==> src/rtl/exec_issue_arbiter.sv <==
// Round-robin issue scheduler: picks one ready reservation-station port per
// cycle and launches its cell into a registered execute-input stage. The
// launched op is held under downstream backpressure and squashed on flush.
//
// Handshake: a requester sees its op accepted when req_grant[i] is high at a
// rising edge and dequeues it there. exec_op is consumed at a rising edge
// where exec_valid && exec_ready; while exec_valid && !exec_ready the op and
// exec_valid stay bit-stable until consumed or flushed.

package exec_issue_pkg;
   typedef struct packed {
      logic [31:0] pc;
      logic [3:0]  optype;
      logic [5:0]  dst_tag;
      logic [15:0] imm;
   } res_st_cell_t;
endpackage

module exec_issue_arbiter #(
   parameter int NUM_REQ = 4,
   parameter int PTR_W   = $clog2(NUM_REQ),
   parameter int CNT_W   = 16
) (
   input  logic                                                 clk,
   input  logic                                                 rst_n,
   input  logic                                                 flush,
   input  logic [NUM_REQ-1:0]                                   req_valid,
   input  logic [NUM_REQ*$bits(exec_issue_pkg::res_st_cell_t)-1:0] req_op,
   output logic [NUM_REQ-1:0]                                   req_grant,
   output logic                                                 exec_valid,
   output logic [$bits(exec_issue_pkg::res_st_cell_t)-1:0]      exec_op,
   input  logic                                                 exec_ready,
   output logic [CNT_W-1:0]                                     stall_cnt
);

   localparam int OP_W = $bits(exec_issue_pkg::res_st_cell_t);
   localparam logic [PTR_W:0]   NUM_REQ_W = NUM_REQ[PTR_W:0];
   localparam logic [PTR_W-1:0] LAST_IDX  = PTR_W'(NUM_REQ - 1);

   logic [PTR_W-1:0] rr_ptr;
   logic [PTR_W-1:0] sel;
   logic [PTR_W:0]   idx;
   logic             found;
   logic             load_en;
   logic             grant_fire;
   logic             stall_now;
   logic [OP_W-1:0]  op_arr [NUM_REQ];

   // Unpack the flat candidate bus into one cell per port.
   for (genvar g = 0; g < NUM_REQ; g++) begin : g_unpack
      assign op_arr[g] = req_op[g*OP_W +: OP_W];
   end

   // Stage can accept a new op when empty or being drained, unless flushed.
   assign load_en    = !flush && (!exec_valid || exec_ready);
   assign grant_fire = rst_n && load_en && found;
   assign stall_now  = exec_valid && !exec_ready && !flush;

   // Scan from rr_ptr upward (modulo NUM_REQ) for the first valid requester.
   always_comb begin
      found = 1'b0;
      sel   = '0;
      idx   = '0;
      for (int k = 0; k < NUM_REQ; k++) begin
         idx = {1'b0, rr_ptr} + k[PTR_W:0];
         if (idx >= NUM_REQ_W) idx = idx - NUM_REQ_W;
         if (!found && req_valid[idx[PTR_W-1:0]]) begin
            found = 1'b1;
            sel   = idx[PTR_W-1:0];
         end
      end
   end

   // One-hot grant to the selected port, only when the stage can load.
   always_comb begin
      req_grant = '0;
      for (int j = 0; j < NUM_REQ; j++) begin
         req_grant[j] = grant_fire && (sel == j[PTR_W-1:0]);
      end
   end

   // Execute-input register and round-robin pointer; flush wins over load.
   always_ff @(posedge clk or negedge rst_n) begin
      if (!rst_n) begin
         exec_valid <= 1'b0;
         exec_op    <= '0;
         rr_ptr     <= '0;
      end else if (flush) begin
         exec_valid <= 1'b0;
      end else if (load_en) begin
         exec_valid <= found;
         if (found) begin
            exec_op <= op_arr[sel];
            rr_ptr  <= (sel == LAST_IDX) ? '0 : sel + 1'b1;
         end
      end
   end

   // Saturating count of cycles the held op is blocked by the consumer.
   always_ff @(posedge clk or negedge rst_n) begin
      if (!rst_n) begin
         stall_cnt <= '0;
      end else if (stall_now && (stall_cnt != '1)) begin
         stall_cnt <= stall_cnt + 1'b1;
      end
   end

endmodule

==> config.mk <==
export PLATFORM = asap7
export DESIGN_NAME = exec_issue_arbiter
export DESIGN_NICKNAME = d
export VERILOG_FILES = /design/src/rtl/exec_issue_arbiter.sv
export SDC_FILE = /design/constraint.sdc
export NUM_CORES = 1
export LEC_CHECK = 0
export BUFFER_PORTS_ARGS = -buffer_cell BUFx4_ASAP7_75t_R
export CAP_MARGIN = 10
export CORE_MARGIN = 1
export CORE_UTILIZATION = 45
export CORNER = BC
export DETAILED_ROUTE_END_ITERATION = 10
export PLACE_DENSITY = 0.84
export SLEW_MARGIN = 25
export SYNTH_ARGS = -nofsm -noshare
export SYNTH_HDL_FRONTEND = slang
export SYNTH_SLANG_ARGS = --single-unit
==> constraint.sdc <==
# times in ps, capacitances in fF
create_clock -name clk -period 230 [get_ports clk]
set_input_delay 46 -clock clk [delete_from_list [all_inputs] [get_ports clk]]
set_output_delay 46 -clock clk [all_outputs]
set_load 1 [all_outputs]
==> metrics, run 1 <==
run status finished with violations; violated checks negative setup slack; maximum net fanout on the critical path 6; Hold Worst Slack between 5 and 6 ps; R2R Path End exec_op[50]$_DFFE_PN0P_; area of the die 259 um^2; total leakage power approximately 76 nW; highest cell delay on the worst timing path ~58 ps; arithmetic-cell share of the synthesized area counting full adders, half adders and majority gates 0%; input/output buffers 318; CP delay by family, top flip-flops; number of clock buffers inserted by TritonCTS 9; buffer type at the clock tree root BUFx4_ASAP7_75t_R; clock share of power between 10 and 15%; number of standard cells in the layout, taps in and fillers out ~1200; chain of cells forming the critical path BUFx3 > AOI221x1 > OA21x2 > OR4x1 > INVx1 > BUFx4f; largest family of logic cells by synthesized area compound AO/OA/AOI/OAI gates; xor/xnor cell area share of the yosys netlist ~2.2%; Pre-antenna DRT Iters 4; Synth warnings 1; TritonCTS clock tree done; reg-to-reg critical path startpoint rr_ptr[1]$_DFFE_PN0P_; total number of vias approximately 8600; number of top-level pins around 320; Setup CP Type reg2out; internal power summed over all cells about 2.5 mW; kind of launch point of the worst setup path flop; clock period minus final worst setup slack 263 ps; sinks on the clock net 77; overall die width about 16 um; slowest stage cell on the critical path DFFASRHQNx1_ASAP7_75t_R; Arr. time, crit path about 220 ps; remaining max-slew budget at the tightest pin roughly three quarters; First DRT Iteration DRCs between 200 and 300; number of instances in the synthesized netlist approximately 650; Setup Viol. Count Final between 50 and 60; Worst Setup Slack post-DPL approximately 5.8 ps; H-Tree Depth 3; commonest non-fill, non-tap cell in the layout BUFx4_ASAP7_75t_R; final-report max-slew violation count 0; power per cell area around 30000 nW/um^2; Row Count 51; number of cell instances on the worst register-to-register path 9; Post-Syn Area per Cell around 0.14 um^2; detailed placer's ending HPWL 2.10 mm; portion of the post-synthesis area used by sequential elements about 33%; final net count 1291; Layout area overhead 48.7%; detailed-route wire length just under 3 mm; Net Sw Power roughly 1.4 mW; period utilisation layout 114%; clock slew at reported path FFs between 15 and 20 ps; largest net degree at the start of global routing 48; post-synthesis instance area roughly 90 um^2; vias per inst 7.46; Routed WL per cell about 2.5 um; setup slack of the worst register-to-register path -6 ps; Fmax about 3800 MHz; relative contribution of sequential cells to total power between 20% and 30%; source-to-sink clock delay at the later pin of the worst-skew pair ~48 ps; buffer levels on the longest clock path 2; distinct cell type count after synthesis 30; # Max-Cap Violations 0; synthesis-stage register bit count 77; die boundary height 16.1 um; number of antenna diodes 0; combinational group share of total power between 60% and 70%; routability cong. approximately 0.58; share of final-layout standard cells stronger than drive strength 1 a little under three fifths; global-route wire length before repair around 4.2 mm; drc violations 0; antenna violation net count after detailed routing 0; Critical Path End Type primary output; Placed Cells incl. Taps roughly 1100; final worst clock skew about 3.4 ps; vias in the first global route about 8000; least setup slack across all paths after layout -33.1 ps; final core utilization between 60% and 70%; Initial Util between 40% and 50%; switching power share of the total between 30% and 40%; post-synthesis compound-gate area fraction 44.8%; basic-gate share of the synthesized area counting and, or, nand and nor cells between 9 and 10%; worst path bufs/invs 3; Fin. Hold Viols 0; area of the core just under 200 um^2; HP Class in2async; slew at the pin closest to its max-slew limit around 83 ps; data required time of the worst path ~180 ps; overall power consumption 3.96 mW; Tot GR Track Use roughly an eighth; setup repair after global routing missed its margin yes; VDD IR max approximately 11 mV; most used cells in the layout excluding fill and tap cells BUFx4_ASAP7_75t_R (323), OA211x2_ASAP7_75t_R (118), AO21x1_ASAP7_75t_R (117), INVx1_ASAP7_75t_R (83); grt ovf 0
[power groups by stage]
stage	sequential [mW]	combinational [mW]	clock (mW)
floorplan	1.03	1.62	0
global placement	1.05	2.33	0
detailed placement	1.05	2.35	0
CTS	1.03	2.39	0.413
global route	1.05	2.61	0.429
finish	1.03	2.52	0.410
[per-layer routing]
metal / up-vias / track usage (%) / routed length, um
M7: - / 0 / 0
M6: 0 / 0 / 0
M5: 0 / 5.97 / 213
M4: 192 / 6.45 / 472
M3: 762 / 23.1 / 1310
M2: 4564 / 27.7 / 909
M1: 3118 / - / -
[cell families (layout without fill, tap and decap cells)]
family	Yosys count	after routing
other	1	77
DFF	77	77
buffers and inverters	154	480
and+or+nand+nor	97	97
xor gates and xnor gates	12	12
AOI/OAI and AO/OA	313	313
[worst max-delay path by stage]
stage          depth (start not counted)                       to  slack [ps]                   from
2_1_floorplan                          8             req_grant[0]           3  rr_ptr[1]$_DFFE_PN0P_
3_3_place_gp                           7             req_grant[0]           5           req_valid[3]
3_5_place_dp                           8  exec_op[40]$_DFFE_PN0P_           6           req_valid[1]
4_1_cts                                5             req_grant[3]         -33  rr_ptr[0]$_DFFE_PN0P_
5_1_grt                                6             req_grant[0]         -40  rr_ptr[0]$_DFFE_PN0P_
6_report                               6             req_grant[0]         -33  rr_ptr[0]$_DFFE_PN0P_
[stage by stage]
step,area (um^2),setup TNS (ps)
after floorplan,92.5,0
after global placement,127,0
after detailed placement,127,0
after CTS,130,-128
after global routing,133,-413
final,133,-240
[what timing repair did]
action	4_1_cts	5_1_grt
hold buffers	0	0
cloned	0	6
endpoints found under the hold margin	0	0
gates resized for setup	3	28
pin swaps	6	13
setup buffers	7	9
setup endpoints to repair	4	48
[cells in the mapped netlist]
master | n | share of area, %
AO21x1_ASAP7_75t_R | 118 | 12
OA211x2_ASAP7_75t_R | 118 | 15
INVx1_ASAP7_75t_R | 83 | 4.1
DFFASRHQNx1_ASAP7_75t_R | 77 | 33
NAND2x1_ASAP7_75t_R | 64 | 6.3
OA221x2_ASAP7_75t_R | 58 | 15
BUFx2_ASAP7_75t_R | 54 | 4.4
BUFx3_ASAP7_75t_R | 11 | 1.1
XNOR2x2_ASAP7_75t_R | 10 | 1.8
OA21x2_ASAP7_75t_R | 8 | 0.92
NOR2x1_ASAP7_75t_R | 6 | 0.59
OR3x1_ASAP7_75t_R | 6 | 0.59
OR5x1_ASAP7_75t_R | 5 | 0.65
AND2x2_ASAP7_75t_R | 4 | 0.39
OAI21x1_ASAP7_75t_R | 4 | 0.52
AND4x1_ASAP7_75t_R | 3 | 0.34
BUFx4f_ASAP7_75t_R | 3 | 0.39
AND3x1_ASAP7_75t_R | 2 | 0.20
AO221x1_ASAP7_75t_R | 2 | 0.33
AOI21x1_ASAP7_75t_R | 2 | 0.26
AOI221x1_ASAP7_75t_R | 2 | 0.46
BUFx6f_ASAP7_75t_R | 2 | 0.33
OR2x2_ASAP7_75t_R | 2 | 0.20
OR3x2_ASAP7_75t_R | 2 | 0.23
OR4x1_ASAP7_75t_R | 2 | 0.23
XNOR2x1_ASAP7_75t_R | 2 | 0.39
AO22x1_ASAP7_75t_R | 1 | 0.15
INVx2_ASAP7_75t_R | 1 | 0.065
NOR3x1_ASAP7_75t_R | 1 | 0.18
TIEHIx1_ASAP7_75t_R | 1 | 0.049
[registers in the layout, indices dropped and copies added, names as in the netlist]
register,flops
exec_op,58
exec_valid,1
rr_ptr,2
stall_cnt,16
[cell type report]
| cell class | count | area [um^2] |
|---|---|---|
| fillers | 989 | 60.7 |
| multi-input cells | 422 | 50.9 |
| repair buffers | 380 | 40.4 |
| flip-flops and latches | 77 | 29.2 |
| inverters | 84 | 3.69 |
| tie cells | 77 | 3.37 |
| well taps | 102 | 2.97 |
| clock buffers | 15 | 2.04 |
| clock inverters | 1 | 0.0875 |
(Power assumes the default switching activity.)
==> run 2, diff against run 1 <==
- BUFFER_PORTS_ARGS: -buffer_cell BUFx4_ASAP7_75t_R -> -buffer_cell BUFx2_ASAP7_75t_R
- CORE_ASPECT_RATIO: unset -> 0.6
- CTS_CLUSTER_DIAMETER: unset -> 10
==> metrics, run 2 (synthesized netlist as in run 1, its figures left out) <==
Arr. time, crit path 214 ps; highest cell delay on the worst timing path about 59 ps; timing endpoint of the critical path req_grant[0]; least setup slack across all paths after layout -29.7 ps; Critical Path End Type primary output; Net Sw Power between 1 and 1.5 mW; antenna violation net count after detailed routing 0; vias in the first global route 8046; vias per inst between 7 and 8; source-to-sink clock delay at the later pin of the worst-skew pair roughly 48 ps; overall die width approximately 20 um; largest net degree at the start of global routing 59; power per cell area 29600 nW/um^2; maximum net fanout on the critical path 6; commonest non-fill, non-tap cell in the layout BUFx2_ASAP7_75t_R; number of flip-flops under the largest register name 58; R2R Path End exec_op[4]$_DFFE_PN0P_; most used cells in the layout excluding fill and tap cells BUFx2_ASAP7_75t_R (315), AO21x1_ASAP7_75t_R (118), OA211x2_ASAP7_75t_R (118), INVx1_ASAP7_75t_R (83); kind of launch point of the worst setup path flop; First DRT Iteration DRCs about 190; buffer type at the clock tree root BUFx4_ASAP7_75t_R; CP startpoint rr_ptr[0]$_DFFE_PN0P_; number of cell instances on the worst register-to-register path 5; final core utilization 60.7%; clock share of power 8.7%; drc violations 0; setup slack of the worst register-to-register path 6 ps; largest registers exec_op (58), stall_cnt (16), rr_ptr (2); Layout area overhead 33.3%; switching power share of the total between 30 and 40%; slew at the pin closest to its max-slew limit 132 ps; Tot GR Track Use about an eighth; Routed WL per cell ~2.6 um; VDD IR max around 11 mV; final worst clock skew 3.13 ps; total leakage power between 60 and 70 nW; run status finished with violations; input/output buffers between 300 and 400; total number of vias around 8500; relative contribution of sequential cells to total power between 20% and 30%; routability cong. between 0.6 and 0.7; H-Tree Depth 3; final-report max-slew violation count 0; grt ovf 0; worst path bufs/invs 2; clock slew at reported path FFs 18 ps; die boundary height approximately 13 um; reg-to-reg critical path startpoint rr_ptr[0]$_DFFE_PN0P_; violated checks negative setup slack; CP delay by family, top flip-flops; area of the die between 200 and 300 um^2; number of clock buffers inserted by TritonCTS 9; number of antenna diodes 0; Fin. Hold Viols 0; # Max-Cap Violations 0; Initial Util 45.5%; setup repair after global routing missed its margin yes; Reg with most FFs exec_op; sinks on the clock net 77; chain of cells forming the critical path AOI221x1 > OA21x2 > OR4x1 > INVx1 > BUFx3; internal power summed over all cells 2.13 mW; TritonCTS clock tree done; number of top-level pins about 320; combinational group share of total power around 62%; clock period minus final worst setup slack around 260 ps; slowest stage cell on the critical path DFFASRHQNx1_ASAP7_75t_R; detailed placer's ending HPWL between 2 and 2.5 mm; final net count between 1000 and 1500; buffer levels on the longest clock path 2; remaining max-slew budget at the tightest pin 58.6%; area of the core a little under 200 um^2; data required time of the worst path ~180 ps; HP Class in2async; number of buffers added to fix hold violations after cts 0; cell depth of the worst setup path 5; Setup Viol. Count Final 4; period utilisation layout 113%; share of final-layout standard cells stronger than drive strength 1 a little under three fifths; global-route wire length before repair between 4 and 5 mm; Pre-antenna DRT Iters 4; Row Count 40; Setup CP Type reg2out; Fmax 3850 MHz; Worst Setup Slack post-DPL around 12 ps; detailed-route wire length ~2.9 mm
-- run 2: cell type report --
| type | count | area [um^2] |
|---|---|---|
| Timing Repair Buffer | 359 | 28.0 |
| Clock buffer | 10 | 1.09 |
| Fill cell | 1012 | 77.1 |
| Tie cell | 77 | 3.37 |
| Tap cell | 80 | 2.33 |
| Clock inverter | 4 | 0.306 |
| Multi-Input combinational cell | 422 | 50.8 |
| Inverter | 84 | 3.69 |
| Sequential cell | 77 | 29.2 |
-- run 2: metrics by stage --
step	setup TNS [ps]	hold slack (ps)	std cells	power, mW	cell area [um^2]
floorplan	0	29.1	730	2.65	92.5
global placement	0	42.2	1096	3.17	117
detailed placement	0	43.9	1096	3.20	117
CTS	-116	19.6	1113	3.51	119
global route	-147	17.8	1113	3.63	119
finish	-117	18.8	1113	3.52	119
-- run 2: worst reg2reg max path, stage delays in order, from the launching register on --
cell and delay [ps]:
DFFASRHQNx1_ASAP7_75t_R 59, AOI221x1_ASAP7_75t_R 30, BUFx6f_ASAP7_75t_R 28, OA211x2_ASAP7_75t_R 57, AO21x1_ASAP7_75t_R 18, OA221x2_ASAP7_75t_R 27
-- run 2: what timing repair did --
item | in CTS | in global routing
gates resized for setup | 3 | 0
setup buffers | 3 | 0
setup endpoints to repair | 4 | 4
pin swaps | 2 | 1
-- run 2: worst min path at each step --
stage | endpoint | start | depth (start not counted)
after floorplan | exec_op[0]$_DFFE_PN0P_ | rst_n | 0
after global placement | stall_cnt[8]$_DFFE_PN0P_ | stall_cnt[8]$_DFFE_PN0P_ | 1
after detailed placement | stall_cnt[8]$_DFFE_PN0P_ | stall_cnt[8]$_DFFE_PN0P_ | 1
after CTS | rr_ptr[0]$_DFFE_PN0P_ | rst_n | 2
after global routing | rr_ptr[0]$_DFFE_PN0P_ | rst_n | 2
final | rr_ptr[0]$_DFFE_PN0P_ | rst_n | 2
-- run 2: metal layers --
| metal | global-route usage (%) | wire length [um] | up-vias |
|---|---|---|---|
| M7 | 0 | 0 | - |
| M6 | 0 | 0 | 0 |
| M5 | 3.63 | 134 | 0 |
| M4 | 9.26 | 649 | 164 |
| M3 | 23.1 | 1200 | 905 |
| M2 | 28.7 | 911 | 4348 |
| M1 | - | - | 3071 |
-- run 2: power groups by stage --
stage                     Sequential [mW]  Combinational, mW  Clock (mW)
after floorplan                      1.03               1.62           0
after global placement               1.05               2.13           0
after detailed placement             1.05               2.15           0
after CTS                            1.03               2.18       0.308
after global routing                 1.04               2.27       0.322
final                                1.03               2.18       0.306
==> run 3, diff against run 2 <==
- MAX_ROUTING_LAYER: unset -> M5
==> metrics, run 3 (synthesized netlist as in run 1, its figures left out) <==
run status finished with violations; violated checks negative setup slack; source-to-sink clock delay at the later pin of the worst-skew pair between 40 and 50 ps; setup TNS -89.9 ps; WL M4 slightly below 600 um; die boundary height about 13 um; Routed WL per cell around 2.6 um; number of flip-flops under the largest register name 58; routability cong. roughly 0.69; Arr. time, crit path slightly above 200 ps; input/output buffers 318; vias per inst around 7.7; R2R Path End exec_op[39]$_DFFE_PN0P_; remaining max-slew budget at the tightest pin between 60% and 70%; Fmax 3940 MHz; sinks on the clock net 77; clock slew at reported path FFs between 15 and 20 ps; grt ovf 0; area of the core just under 200 um^2; clock period minus final worst setup slack around 250 ps; number of standard cells in the layout, taps in and fillers out between 1000 and 1500; share of final-layout standard cells stronger than drive strength 1 56.7%; H-Tree Depth 3; Setup CP Type reg2out; overall power consumption 3.65 mW; buffer levels on the longest clock path 2; M3 track demand over resource in global routing about 22%; number of top-level pins 319; Placed Cells incl. Taps approximately 1100; least setup slack across all paths after layout -23.5 ps; final-report max-slew violation count 0; amount of wire on M3 after detailed routing around 1.2 mm; Critical Path End Type primary output; area of the die approximately 260 um^2; First DRT Iteration DRCs 218; detailed placer's ending HPWL 2.18 mm; TritonCTS clock tree done; VDD IR max around 9.6 mV; Routed M2 length about 980 um; Fin. Hold Viols 0; final worst clock skew 3.73 ps; largest registers exec_op (58), stall_cnt (16), rr_ptr (2); total number of vias 8655; most used cells in the layout excluding fill and tap cells BUFx2_ASAP7_75t_R (316), OA211x2_ASAP7_75t_R (118), AO21x1_ASAP7_75t_R (117), INVx1_ASAP7_75t_R (83); Global Route M4 Usage around 8.4%; total leakage power between 60 and 70 nW; Layout area overhead 35.5%; period utilisation layout 110%; drc violations 0; antenna violation net count after detailed routing 0; # Max-Cap Violations 0; Worst Setup Slack post-DPL between 10 and 15 ps; number of antenna diodes 0; HP Class in2async; setup slack of the worst register-to-register path 0.7 ps; slowest stage cell on the critical path DFFASRHQNx1_ASAP7_75t_R; number of buffers added to fix hold violations after cts 0; Reg with most FFs exec_op; detailed-route wire length around 2.9 mm; data required time of the worst path approximately 180 ps; slew at the pin closest to its max-slew limit roughly 130 ps; vias in the first global route about 7900; Tot GR Track Use between 15 and 20%; buffer type at the clock tree root BUFx4_ASAP7_75t_R; setup repair after global routing missed its margin yes; Row Count 40; number of cell instances on the worst register-to-register path 10; final core utilization about three fifths; maximum net fanout on the critical path 6; largest net degree at the start of global routing 59; kind of launch point of the worst setup path flop; Initial Util between 40% and 50%; power per cell area 30200 nW/um^2; M2 Resource Use GR between 20 and 30%; reg-to-reg critical path startpoint rr_ptr[1]$_DFFE_PN0P_; busiest layer in global routing M2; commonest non-fill, non-tap cell in the layout BUFx2_ASAP7_75t_R; highest cell delay on the worst timing path between 50 and 60 ps; number of clock buffers inserted by TritonCTS 9; final net count approximately 1300; global-route wire length before repair 4.24 mm; chain of cells forming the critical path AND3x1 > AO221x1 > AOI21x1 > AND4x1 > BUFx3; Pre-antenna DRT Iters 4; Setup Viol. Count Final 4; overall die width ~20 um
==> run 3: cell count changes in the layout (fill, tap and decap cells not counted), sizes merged <==
cell / before / now
INV: 88 / 87
BUF: 369 / 384
==> run 3: worst max-delay path by stage <==
stage,to,from,cells after the start
after floorplan,req_grant[0],rr_ptr[1]$_DFFE_PN0P_,8
after global placement,exec_op[48]$_DFFE_PN0P_,req_valid[3],8
after detailed placement,exec_op[48]$_DFFE_PN0P_,req_valid[3],8
after CTS,req_grant[0],rr_ptr[0]$_DFFE_PN0P_,6
after global routing,req_grant[0],rr_ptr[0]$_DFFE_PN0P_,6
final,req_grant[2],rr_ptr[0]$_DFFE_PN0P_,5
==> run 3: timing repair <==
| item | CTS | global route |
|---|---|---|
| gates cloned | 0 | 2 |
| setup buffers | 10 | 3 |
| setup endpoints to repair | 4 | 49 |
| pin swaps | 6 | 10 |
| resized for setup | 7 | 10 |
==> run 3: critical path, delay by kind of cell (launching register included) <==
family,cells,cell delay (ps)
buffers and inverters,1,14
flip-flops,1,58
AO/OA/AOI/OAI,2,44
AND/OR/NAND/NOR,2,43
==> run 3: layout make-up <==
cell class,instances,area [um^2]
tie,77,3.37
sequential,77,29.2
inverter,84,3.72
clock buffer,13,1.47
tap,80,2.33
fill,1068,75.1
timing repair buffer,371,29.7
multi-input combinational,422,50.9
clock inverter,3,0.219
==> run 3: layer usage <==
| metal | vias up | share of wire [%] |
|---|---|---|
| M2 | 4476 | 34 |
| M5 | 0 | 5.1 |
| M4 | 169 | 20 |
| M3 | 912 | 41 |
| M1 | 3098 | - |
| M6 | 0 | 0 |
| M7 | - | 0 |
==> run 3: through the flow <==
stage                     instance area (um^2)  hold WS [ps]
final                                      121          19.3
after global placement                     117          42.2
after floorplan                           92.5          29.1
after global routing                       121          19.0
after CTS                                  120          19.4
after detailed placement                   117          44.7
==> run 3: report_power, final <==
group | switching (mW) | internal [mW]
Clock | 0.182 | 0.160
Combinational | 1.04 | 1.23
Sequential | 0.179 | 0.851
Total | 1.40 | 2.24
